**src/rtl/led_mode_ctl.sv**
```systemverilog
// Pushbutton front end for blinky: sync, debounce, short/long press classification, 2-bit colour mode.
// Define LED_MODE_AUTO_EN to add the idle auto-advance timer (port list is the same either way).
module led_mode_ctl #(
   parameter int unsigned DEBOUNCE_CYCLES = 480_000,
   parameter int unsigned LONG_CYCLES     = 24_000_000,
   parameter logic [1:0]  RESET_MODE      = 2'd1,
   parameter int unsigned AUTO_CYCLES     = 48_000_000
) (
   input  logic       clk,
   input  logic       reset_n,
   input  logic       btn_n,
   output logic       red_en,
   output logic       green_en,
   output logic [1:0] mode,
   output logic       mode_chg
);

   localparam int DB_W   = $clog2(DEBOUNCE_CYCLES) + 1;
   localparam int HOLD_W = $clog2(LONG_CYCLES) + 1;
   localparam logic [DB_W-1:0]   DB_LAST   = DB_W'(DEBOUNCE_CYCLES - 1);
   localparam logic [HOLD_W-1:0] HOLD_LAST = HOLD_W'(LONG_CYCLES - 1);

   if (DEBOUNCE_CYCLES < 2 || LONG_CYCLES <= DEBOUNCE_CYCLES || AUTO_CYCLES < 2) begin : g_bad_params
      $error("led_mode_ctl: illegal parameter combination");
   end

   typedef enum logic [1:0] {IDLE, HELD, LONGHELD} state_t;

   logic              sync1, sync2;
   logic [1:0]        warm;
   logic              armed;
   logic              pressed, sync_ok;
   logic              stable, stable_d;
   logic [DB_W-1:0]   db_cnt;
   logic              press_evt, release_evt;
   logic              auto_fire;
   state_t            state, state_nxt;
   logic [HOLD_W-1:0] hold_cnt, hold_nxt;
   logic [1:0]        mode_nxt;

   assign pressed = ~sync2;
   assign sync_ok = warm[1];

   // A press already held across reset is ignored until the button has been seen released once;
   // warm masks the two cycles in which the synchronizer still shows its reset value.
   // NOTE: sequential state uses non-blocking assignments so every flop samples pre-edge values.
   always_ff @(posedge clk or negedge reset_n) begin
      if (!reset_n) begin
         sync1 <= 1'b1;
         sync2 <= 1'b1;
         warm  <= '0;
         armed <= 1'b0;
      end else begin
         sync1 <= btn_n;
         sync2 <= sync1;
         warm  <= {warm[0], 1'b1};
         if (sync_ok && !pressed) armed <= 1'b1;
      end
   end

   always_ff @(posedge clk or negedge reset_n) begin
      if (!reset_n) begin
         stable   <= 1'b0;
         stable_d <= 1'b0;
         db_cnt   <= '0;
      end else begin
         stable_d <= stable;
         if (pressed == stable) begin
            db_cnt <= '0;
         end else if (db_cnt == DB_LAST) begin
            stable <= pressed;
            db_cnt <= '0;
         end else begin
            db_cnt <= db_cnt + 1'b1;
         end
      end
   end

   assign press_evt   =  stable & ~stable_d;
   assign release_evt = ~stable &  stable_d;

`ifdef LED_MODE_AUTO_EN
   localparam int AUTO_W = $clog2(AUTO_CYCLES) + 1;
   localparam logic [AUTO_W-1:0] AUTO_LAST = AUTO_W'(AUTO_CYCLES - 1);

   logic [AUTO_W-1:0] auto_cnt, auto_nxt;

   always_comb begin
      auto_nxt  = '0;
      auto_fire = 1'b0;
      if (state == IDLE && mode != 2'd0 && !press_evt) begin
         if (auto_cnt == AUTO_LAST) auto_fire = 1'b1;
         else                       auto_nxt  = auto_cnt + 1'b1;
      end
   end

   always_ff @(posedge clk or negedge reset_n) begin
      if (!reset_n) auto_cnt <= '0;
      else          auto_cnt <= auto_nxt;
   end
`else
   assign auto_fire = 1'b0;
`endif

   // NOTE: every always_comb output gets a default first, so no path can infer a latch.
   always_comb begin
      state_nxt = state;
      hold_nxt  = hold_cnt;
      mode_nxt  = mode;
      case (state)
         IDLE: begin
            hold_nxt = '0;
            if (press_evt) begin
               state_nxt = armed ? HELD : LONGHELD;
            end else if (auto_fire) begin
               mode_nxt = (mode == 2'd3) ? 2'd1 : mode + 2'd1;
            end
         end
         HELD: begin
            // Reaching the long threshold wins over a release seen in the same cycle.
            if (hold_cnt == HOLD_LAST) begin
               mode_nxt  = 2'd0;
               state_nxt = LONGHELD;
            end else if (release_evt) begin
               mode_nxt  = mode + 2'd1;
               state_nxt = IDLE;
            end else begin
               hold_nxt = hold_cnt + 1'b1;
            end
         end
         LONGHELD: begin
            if (release_evt) state_nxt = IDLE;
         end
         default: state_nxt = IDLE;
      endcase
   end

   always_ff @(posedge clk or negedge reset_n) begin
      if (!reset_n) begin
         state    <= IDLE;
         hold_cnt <= '0;
         mode     <= RESET_MODE;
         red_en   <= RESET_MODE[1];
         green_en <= RESET_MODE[0];
         mode_chg <= 1'b0;
      end else begin
         state    <= state_nxt;
         hold_cnt <= hold_nxt;
         mode     <= mode_nxt;
         red_en   <= mode_nxt[1];
         green_en <= mode_nxt[0];
         mode_chg <= (mode_nxt != mode);
      end
   end

endmodule
```
**config.mk**
```make
export PLATFORM = ihp-sg13g2
export DESIGN_NAME = led_mode_ctl
export DESIGN_NICKNAME = d
export VERILOG_FILES = /design/src/rtl/led_mode_ctl.sv
export SDC_FILE = /design/constraint.sdc
export NUM_CORES = 1
export LEC_CHECK = 0
export ABC_AREA = 0
export BUFFER_PORTS_ARGS = -buffer_cell sg13g2_buf_1
export CAP_MARGIN = 25
export CORE_MARGIN = 20
export CORE_UTILIZATION = 55
export DETAILED_ROUTE_END_ITERATION = 12
export PLACE_DENSITY_LB_ADDON = 0.05
export SKIP_LAST_GASP = 1
export SYNTH_ARGS = -nofsm -noshare
export SYNTH_HDL_FRONTEND = slang
export SYNTH_SLANG_ARGS = --single-unit
export TNS_END_PERCENT = 30
```
**constraint.sdc**
```tcl
create_clock -name clk -period 2.7 [get_ports clk]
set_clock_uncertainty 0.2 [all_clocks]
set_input_delay 0.81 -clock clk [delete_from_list [all_inputs] [get_ports clk]]
set_output_delay 0.81 -clock clk [all_outputs]
set_load 0.02 [all_outputs]
```
==> results of run 1 <==
-- power breakdown --
group / switching [mW] / internal, mW
Combinational: 0.0162 / 0.00625
Clock: 0.248 / 0.452
Sequential: 0.00312 / 1.16
-- layout make-up --
class / instances / area (µm²)
sequential: 58 / 2841
fill: 484 / 3400
inverter: 16 / 87.09
timing repair buffer: 27 / 205.0
clock buffer: 17 / 391.9
tie: 1 / 7.258
multi-input combinational: 232 / 2379
clock inverter: 6 / 32.66
-- metal layers --
metal	up-vias	part of all wire, %	track usage, %
Metal5	-	0	0
Metal4	0	2.6	0
Metal3	35	47	10.58
Metal2	1063	50	15.06
Metal1	1222	-	-
-- cell usage after synthesis --
master and count:
o21ai_1 14, nand3b_1 2, nor2_1 53, nand4_1 19, buf_2 4, inv_1 16
a21o_1 2, buf_8 1, a221oi_1 1, or3_1 5, nand2b_1 5, nor2b_1 3
nor3_1 8, and3_1 9, or2_1 2, a22oi_1 4, and4_1 4, or4_1 2
and2_1 14, nand3_1 19, tiehi 1, nor4_2 2, dfrbpq_1 58, a21oi_1 10
xor2_1 15, or3_2 1, mux2_1 9, nor4_1 7, buf_1 7, nand2_1 14
xnor2_1 8
-- worst max-delay path, delay by kind of cell (launching register included) --
kind,cells,cell delay (ns)
flip-flops,1,0.19
buffers and inverters,2,0.22
-- worst max path at each step --
stage                              from                 endpoint  slack [ns]  cells past startpoint
2_1_floorplan         mode[0]$_DFF_PN1_                  mode[0]        1.26                      2
3_3_place_gp                    reset_n      db_cnt[3]$_DFF_PN0_        0.91                      3
3_5_place_dp                    reset_n      db_cnt[3]$_DFF_PN0_        0.90                      3
4_1_cts               mode[0]$_DFF_PN1_                 green_en        0.93                      2
5_1_grt        hold_cnt[17]$_DFFE_PN0P_  hold_cnt[4]$_DFFE_PN0P_        0.87                      5
6_report              mode[0]$_DFF_PN1_                 green_en        0.95                      2
-- metrics by stage --
| stage | utilization (%) | setup WS (ns) | area (µm²) |
|---|---|---|---|
| finish | 63.61 | 0.9544 | 5944 |
| global route | 63.61 | 0.8714 | 5944 |
| CTS | 63.61 | 0.9256 | 5944 |
| detailed placement | 58.89 | 0.8972 | 5503 |
| global placement | 58.89 | 0.9107 | 5503 |
| floorplan | - | 1.259 | 5425 |
-- cells by family after synthesis --
logic type / after synthesis / share of synthesized area, %
AOI/OAI and AO/OA: 31 / 5.549
xor gates and xnor gates: 23 / 6.154
buffers and inverters: 28 / 3.646
DFF: 58 / 52.38
muxes: 9 / 3.010
other: 1 / 0.1338
and+or+nand+nor: 169 / 29.13
-- registers in the layout (all words and copies together) (netlist names), 2 cells and up --
| name | flops |
|---|---|
| hold_cnt | 26 |
| db_cnt | 20 |
| mode | 2 |
| state | 2 |
| warm | 2 |
==> results by group, run 1 <==
Clock network
  • Clock buffer depth: 2
  • Htree depth: 4
  • Post-CTS Resized: 0
  • Cts-stage hold buffer count: 1
  • CTS Sinks: 58
  • Clock Tree Root: buf_4
  • Reg clk slew, reported paths: 0.03 ns
  • CTS Buf Count: 17
  • Post-CTS setup buffers: 0
  • CTS tree: built
  • Worst skew pair latency: roughly 0.33 ns

GRT
  • Largest net degree at the start of global routing: 17
  • GR Util All Layers: ~6.3%
  • First-pass GRT wire length: roughly 14 mm
  • Initial antenna violation count: 0
  • Number of global-route vias before repair: 2400
  • Global route total overflow: 0

Layout
  • Most frequent cells in the layout: dfrbpq_1 (58), nor2_1 (53), buf_1 (26)
  • Area growth, synth to finish: 9.565%
  • Post-Layout Cell Count: between 300 and 400
  • Commonest non-fill, non-tap cell in the layout: dfrbpq_1
  • # diodes: 0
  • NumNets Final: approximately 360
  • Share of layout cells above drive strength 1: 5.602%

Floorplan
  • Taps Inserted: 0
  • Total I/O pin count: 8
  • Initial Utilization: 58.06%
  • Vert. Die Dim: 139.3 µm
  • Die W: roughly 140 µm
  • Core Area: between 0.009 and 0.01 mm²
  • Row count: 25
  • Die area: 0.01941 mm²

Timing
  • Period Utilization, post-route: between 60 and 70%
  • Final Hold Vio Count: 0
  • RSZ-0062 raised after global routing: false
  • Slew Limit Fails: 0
  • Pins over their fanout limit: 1
  • Post-route setup TNS: 0 ns
  • Max Fclk: around 0.57 GHz
  • Fin crit period: about 1.7 ns
  • # setup viols final: 0
  • Hold_ws: ~0.0016 ns
  • Max-slew headroom: about 84%
  • Worst-Margin Slew: about 0.41 ns

Routing
  • Antenna Violating Nets Remaining: 0
  • DR iter-0 viols: approximately 120
  • WL Metal4: between 200 and 250 µm
  • Detailed Route WL: 8.175 mm
  • First drt pass iteration count: 4
  • DR vias: 2320
  • DRC viols: 0
  • Wire per inst: around 23 µm
  • Metal3 wire length: 3.865 mm
  • Metal2 Routed Length: 4.098 mm
  • Via-to-Cell Ratio: between 6 and 7

Critical path
  • Startpoint type of the worst setup path: flip-flop
  • Data arrival, critical path: 0.74 ns
  • Worst Path Required: 1.69 ns
  • Setup crit end kind: output port
  • CP Max Fanout: 5
  • RR Startpoint: hold_cnt[0]$_DFFE_PN0P_
  • Max stage delay cell, worst path: dfrbpq_1
  • FF-to-FF path depth: 7
  • Critical Path Max Stage Delay: approximately 0.19 ns
  • Register-to-register setup slack: between 0.9 and 1 ns
  • R2r endpoint: mode_chg$_DFF_PN0_
  • Setup CP Type: flip-flop to output port
  • CP Cell Sequence: inv_1, buf_1

Worst hold path
  • Hold path depth: 0
  • Hold_sp: warm[0]$_DFF_PN0_
  • Worst min path class: flip-flop to flip-flop
  • Hold Path End: warm[1]$_DFF_PN0_

Logic synthesis
  • Synth Register Bits: 58
  • Post-synthesis cell type count: 31
  • Avg Cell Area, Syn: roughly 17 µm²
  • Yosys warns: 1
  • Synthesized area: approximately 0.0054 mm²
  • Largest area contributor in the netlist: dfrbpq_1
  • Syn_nets: roughly 320
  • Synth top area cells: dfrbpq_1 (52%), nor2_1 (7.1%), xor2_1 (4.0%), nand4_1 (3.8%), nand3_1 (3.2%)
  • Post-synth top area share: between 50% and 60%
  • Sequential area share after synthesis: a little over half
  • Syn Inst Count: roughly 320

Placement
  • Hpwl dp: 5.900 mm
  • PortBufs: 7
  • DP Cell Count: 333
  • RD Place Congestion: ~0.47

Power
  • Final Power: between 1.5 and 2 mW
  • Leak: 238.8 nW
  • Peak supply drop: about 2.4 mV
  • Power Density: 318.0 mW/mm²

Status
  • Status: complete, but fails checks
  • Failing checks: fanout limit

Job
  • Max Cap Viol: 0
No activity file was read; power rests on OpenSTA's default activity.
==> run 2, diff against run 1 <==
==> constraint.sdc (replaced) <==
create_clock -name clk -period 1.45 [get_ports clk]
set_clock_uncertainty 0.2 [all_clocks]
set_input_delay 0.435 -clock clk [delete_from_list [all_inputs] [get_ports clk]]
set_output_delay 0.435 -clock clk [all_outputs]
set_load 0.02 [all_outputs]
==> results by group, run 2 (same netlist as run 1, synthesis figures left out) <==
Layout
  • NumNets Final: 395 (+11%)
  • Top reg by flops: hold_cnt
  • Share of layout cells above drive strength 1: 12.37% (+6.8 points)
  • Design area: 0.006365 mm² (+7.1%)
  • # diodes: 0 (unchanged)
  • Fin util: 68.12% (+4.5 points)
  • Max reg flops: 26 (unchanged)
  • Filler cells: 471 (-2.7%)
  • Area growth, synth to finish: 17.32%
  • Multi-input combinational cell area: 0.002419 mm² (+1.7%)
  • Register area: 0.002850 mm² (+0.32%)
  • Commonest non-fill, non-tap cell in the layout: dfrbpq_1
  • Most frequent cells in the layout: dfrbpq_1 (53), nor2_1 (51), buf_1 (48)
  • Top flop regs: hold_cnt: 26 flops, db_cnt: 20 flops

GRT
  • Largest net degree at the start of global routing: 17 (unchanged)
  • GR Util All Layers: 6.590% (+0.31 points)
  • Global route total overflow: 0 (unchanged)
  • Initial antenna violation count: 0 (unchanged)
  • Number of global-route vias before repair: 2550 (+6.3%)
  • First-pass GRT wire length: 14.67 mm (+7.3%)

Routing
  • WL Metal4: 367 µm (+75%)
  • Via-to-Cell Ratio: 6.369 (-2.0%)
  • Metal3 wire length: 4.218 mm (+9.1%)
  • DR vias: 2522 (+8.7%)
  • First drt pass iteration count: 4 (unchanged)
  • Antenna Violating Nets Remaining: 0 (unchanged)
  • Detailed Route WL: 9.156 mm (+12%)
  • Metal2 Routed Length: 4.570 mm (+12%)
  • DRC viols: 0 (unchanged)
  • DR iter-0 viols: 145 (+25%)
  • Wire per inst: 23.12 µm (+0.97%)

Timing
  • Max-slew headroom: 87.42% (+3.6 points)
  • Final worst slack: 0.05321 ns (-0.9011 ns)
  • RSZ-0062 raised after global routing: true
  • Final Hold Vio Count: 0 (unchanged)
  • # setup viols final: 0 (unchanged)
  • Fin crit period: roughly 1.4 ns
  • Worst-Margin Slew: 0.3154 ns (-0.09151 ns)
  • Period Utilization, post-route: around 96%
  • Slew Limit Fails: 0 (unchanged)
  • Pins over their fanout limit: 1 (unchanged)
  • Max Fclk: around 0.7 GHz

Clock network
  • Clock Tree Root: buf_4
  • Reg clk slew, reported paths: 0.03 ns (about the same)
  • CTS Sinks: 58 (unchanged)
  • Clock buffer depth: 2 (unchanged)
  • Worst skew pair latency: 0.32 ns (about the same)
  • CTS tree: built
  • CTS Buf Count: 17 (unchanged)
  • Htree depth: 4 (unchanged)

Floorplan
  • Row count: 25 (unchanged)
  • Die area: 0.01941 mm² (unchanged)
  • Initial Utilization: 58.06% (unchanged)
  • Vert. Die Dim: 139.3 µm (unchanged)
  • Core Area: 0.009344 mm² (unchanged)
  • Taps Inserted: 0 (unchanged)
  • Die W: 139.3 µm (unchanged)
  • Total I/O pin count: 8 (unchanged)

Worst hold path
  • Worst min path class: flip-flop to flip-flop
  • Hold path depth: 0 (unchanged)

Critical path
  • Setup CP Type: flip-flop to flip-flop
  • Setup crit end kind: flip-flop
  • Worst Path Required: 1.46 ns (-0.23 ns)
  • Data arrival, critical path: 1.40 ns (+0.66 ns)
  • Startpoint type of the worst setup path: flip-flop
  • CP Max Fanout: 8 (+3)
  • FF-to-FF path depth: 6 (-1)

Placement
  • PortBufs: 7 (unchanged)
  • Hpwl dp: 6.646 mm (+13%)
  • RD Place Congestion: 0.4696 (about the same)
  • Pre-CTS WS: -0.01433 ns (-0.9116 ns)
  • Post-DP Area: 0.005790 mm² (+5.2%)

Power
  • Power Density: 555.8 mW/mm² (+75%)
  • Leak: 215.0 nW (-9.9%)
  • Final Power: 3.538 mW (+87%)
  • Peak supply drop: 4.286 mV (+76%)

Job
  • Max Cap Viol: 0 (unchanged)

Status
  • Failing checks: fanout limit
  • Status: complete, but fails checks
run 2: cell count changes in the layout (fill, tap and decap cells not counted), sizes merged:
cell         previous run  this run
dlygate4sd3             1         2
buf                    43        81
run 2: final cells by class:
class | instances | area share [%]
Tie cell | 1 | 0.1140
Timing Repair Buffer | 66 | 9.065
Clock inverter | 6 | 0.5131
Multi-Input combinational cell | 232 | 38.00
Sequential cell | 58 | 44.78
Inverter | 16 | 1.368
Clock buffer | 17 | 6.157
run 2: power breakdown:
part           switching (mW)  internal, mW
registers             0.00353          2.17
logic                  0.0341        0.0212
clock network           0.468         0.840
run 2: critical path, cell delays in order (launching register included):
cell,delay (ns)
dfrbpq_2,0.19
and4_2,0.21
nand3_1,0.10
buf_4,0.12
nor4_2,0.22
nand2_1,0.10
mux2_1,0.14
run 2: worst paths after layout:
path / start / end / slack (ns)
max: hold_cnt[2]$_DFFE_PN0P_ / hold_cnt[21]$_DFFE_PN0P_ / 0.05
min: sync1$_DFF_PN1_ / sync2$_DFF_PN1_ / 0.005
max reg2reg: hold_cnt[2]$_DFFE_PN0P_ / hold_cnt[21]$_DFFE_PN0P_ / 0.05
min reg2reg: sync1$_DFF_PN1_ / sync2$_DFF_PN1_ / 0.005
max in group asynchronous: reset_n / db_cnt[6]$_DFF_PN0_ / 0.50
min in group asynchronous: reset_n / hold_cnt[13]$_DFFE_PN0P_ / 0.29
run 2: what timing repair did:
item                                   in CTS  in global routing
gates resized for setup                     2                 14
setup endpoints to repair                   6                 28
pin swaps                                   2                 13
endpoints found under the hold margin       2                  0
setup buffers                               0                  8
hold buffers                                2                  0
run 2: per-stage QoR:
stage / setup TNS, ns / hold WS (ns) / instances
2_1_floorplan: 0 / -0.01642 / 319
3_3_place_gp: 0 / -0.01347 / 363
3_5_place_dp: -0.01955 / -0.01342 / 363
4_1_cts: -0.007375 / 0.01076 / 388
5_1_grt: -0.07339 / 0.01508 / 396
6_report: 0 / 0.004620 / 396
run 2: routing by layer:
metal | vias up | share of wire, % | track usage (%)
Metal5 | - | 0 | 0
Metal3 | 77 | 46 | 11.30
Metal4 | 0 | 4.0 | 0
Metal1 | 1305 | - | -
Metal2 | 1140 | 50 | 15.54
==> run 3, diff against run 2 <==
==> constraint.sdc (replaced) <==
create_clock -name clk -period 1.45 [get_ports clk]
set_clock_uncertainty 0.2 [all_clocks]
set_input_delay 0.435 -clock clk [delete_from_list [all_inputs] [get_ports clk]]
set_output_delay 0.435 -clock clk [all_outputs]
set_load 0.1 [all_outputs]
==> results by group, run 3 (same netlist as run 1, synthesis figures left out) <==
Worst hold path
  • Hold path depth: 1 (+1)
  • Worst min path class: flip-flop to flip-flop
  • Hold Path End: armed$_DFFE_PN0P_
  • Hold_sp: warm[1]$_DFF_PN0_

Power
  • Power Density: 548.1 mW/mm² (-1.4%)
  • Peak supply drop: 6.333 mV (+48%)
  • Leak: 222.8 nW (+3.6%)

Clock network
  • Clock Tree Root: buf_4
  • Clock buffer depth: 2 (unchanged)
  • Worst skew pair latency: 0.33 ns (about the same)
  • CTS Buf Count: 17 (unchanged)
  • Reg clk slew, reported paths: 0.03 ns (about the same)
  • CTS Sinks: 58 (unchanged)
  • Htree depth: 4 (unchanged)
  • CTS tree: built

Critical path
  • Max stage delay cell, worst path: buf_2
  • CP Cell Sequence: buf_2
  • Startpoint type of the worst setup path: flip-flop
  • Setup CP Type: flip-flop to output port
  • CP Max Fanout: 5 (-3)
  • Register-to-register setup slack: 0.04 ns (about the same)
  • Critical Path Max Stage Delay: 0.24 ns (+0.02 ns)
  • CP top delay family: buffers and inverters
  • Bufs and invs on worst path: 1 (unchanged)
  • RR Startpoint: hold_cnt[3]$_DFFE_PN0P_
  • Setup crit end kind: output port
  • Worst Path Required: 0.82 ns (-0.64 ns)
  • FF-to-FF path depth: 6 (unchanged)
  • R2r endpoint: hold_cnt[13]$_DFFE_PN0P_
  • Data arrival, critical path: 0.80 ns (-0.60 ns)

Layout
  • # diodes: 0 (unchanged)
  • Multi-input combinational cell area: 0.002408 mm² (-0.45%)
  • Share of layout cells above drive strength 1: 12.38% (about the same)
  • Area growth, synth to finish: 18.53%
  • Top flop regs: hold_cnt: 26 flops, db_cnt: 20 flops
  • Design area: 0.006430 mm² (+1.0%)
  • Filler cells: 421 (-11%)
  • NumNets Final: 403 (+2.0%)
  • Most frequent cells in the layout: dfrbpq_1 (58), nor2_1 (53), buf_1 (46)
  • Register area: 0.002841 mm² (-0.32%)
  • Commonest non-fill, non-tap cell in the layout: dfrbpq_1
  • Max reg flops: 26 (unchanged)
  • Top reg by flops: hold_cnt
  • Fin util: 68.82% (+0.70 points)

Floorplan
  • Total I/O pin count: 8 (unchanged)
  • Vert. Die Dim: 139.3 µm (unchanged)
  • Row count: 25 (unchanged)
  • Initial Utilization: 58.06% (unchanged)
  • Core Area: 0.009344 mm² (unchanged)
  • Die W: 139.3 µm (unchanged)
  • Die area: 0.01941 mm² (unchanged)
  • Taps Inserted: 0 (unchanged)

Timing
  • Max Fclk: 0.6965 GHz (-2.7%)
  • Worst-Margin Slew: 0.2799 ns (-0.03547 ns)
  • Pins over their fanout limit: 1 (unchanged)
  • # setup viols final: 0 (unchanged)
  • Final worst slack: 0.01423 ns (-0.03898 ns)
  • Slew Limit Fails: 0 (unchanged)
  • Post-route setup TNS: 0 ns (unchanged)
  • Max-slew headroom: 88.84% (+1.4 points)
  • Hold_ws: 0.09689 ns (+0.09227 ns)
  • RSZ-0062 raised after global routing: true
  • Final Hold Vio Count: 0 (unchanged)
  • Fin crit period: 1.436 ns (+0.03898 ns)
  • Period Utilization, post-route: 99.02% (+2.7 points)

Status
  • Status: complete, but fails checks
  • Failing checks: fanout limit

GRT
  • First-pass GRT wire length: 14.82 mm (+1.0%)
  • GR Util All Layers: 6.792% (+0.20 points)
  • Initial antenna violation count: 0 (unchanged)
  • Largest net degree at the start of global routing: 17 (unchanged)
  • Global route total overflow: 0 (unchanged)
  • Number of global-route vias before repair: 2543 (-0.27%)

Routing
  • DRC viols: 0 (unchanged)
  • Antenna Violating Nets Remaining: 0 (unchanged)
  • Via-to-Cell Ratio: 6.161 (-3.3%)
  • DR iter-0 viols: 190 (+31%)
  • Metal3 wire length: 3.566 mm (-15%)
  • Wire per inst: 22.02 µm (-4.8%)
  • Detailed Route WL: 8.897 mm (-2.8%)
  • First drt pass iteration count: 4 (unchanged)
  • Metal2 Routed Length: 5.054 mm (+11%)
  • DR vias: 2489 (-1.3%)
  • WL Metal4: 276 µm (-25%)

Placement
  • PortBufs: 7 (unchanged)
  • Hpwl dp: 6.589 mm (-0.85%)
  • Post-DP Area: 0.005830 mm² (+0.69%)
  • RD Place Congestion: 0.4819 (+2.6%)
  • Pre-CTS WS: -0.001704 ns (+0.01262 ns)

Job
  • Max Cap Viol: 0 (unchanged)
## run 3: cell count changes in the layout (fill, tap and decap cells not counted), sizes merged
cell,before,now
dlygate4sd3,2,3
buf,81,88
## run 3: layout make-up
type | instances | share of cell area (%)
tie cells | 1 | 0.1129
multi-input cells | 232 | 37.44
repair buffers | 74 | 10.27
inverters | 16 | 1.383
clock buffers | 17 | 6.095
flip-flops and latches | 58 | 44.19
clock inverters | 6 | 0.5079
## run 3: power by group
| part | switching, mW | total (mW) | internal (mW) |
|---|---|---|---|
| logic | 0.0309 | 0.0497 | 0.0187 |
| registers | 0.00566 | 2.17 | 2.17 |
| clock network | 0.459 | 1.30 | 0.841 |
## run 3: routing by layer
layer,part of all wire (%),GRT usage (%),vias up
Metal2,57,17.72,1117
Metal3,40,10.36,50
Metal5,0,0,-
Metal1,-,-,1322
Metal4,3.1,0,0
## run 3: worst max-delay path by stage
stage                                         from                      end  slack (ns)  depth (start not counted)
final                            mode[1]$_DFF_PN0_                  mode[1]        0.01                          1
after global routing      hold_cnt[17]$_DFFE_PN0P_  hold_cnt[1]$_DFFE_PN0P_       -0.07                          7
after CTS                        mode[0]$_DFF_PN1_                 green_en       -0.04                          2
after detailed placement   hold_cnt[3]$_DFFE_PN0P_        mode[1]$_DFF_PN0_      -0.002                          6
after global placement         db_cnt[0]$_DFF_PN0_     db_cnt[14]$_DFF_PN0_        0.03                          5
after floorplan                  mode[0]$_DFF_PN1_                  mode[0]       -0.02                          2
## run 3: through the flow
step / std cells / power [mW]
CTS: 396 / 3.559
floorplan: 319 / 2.205
finish: 404 / 3.524
global placement: 370 / 2.239
detailed placement: 370 / 2.239
global route: 404 / 3.629
## run 3: repair_timing
action                     4_1_cts  5_1_grt
setup buffers                    0        8
hold buffers                     3        0
setup endpoints to repair        6       37
pin swaps                        0        7
resized for setup                0        9
hold endpoints to repair         3        0
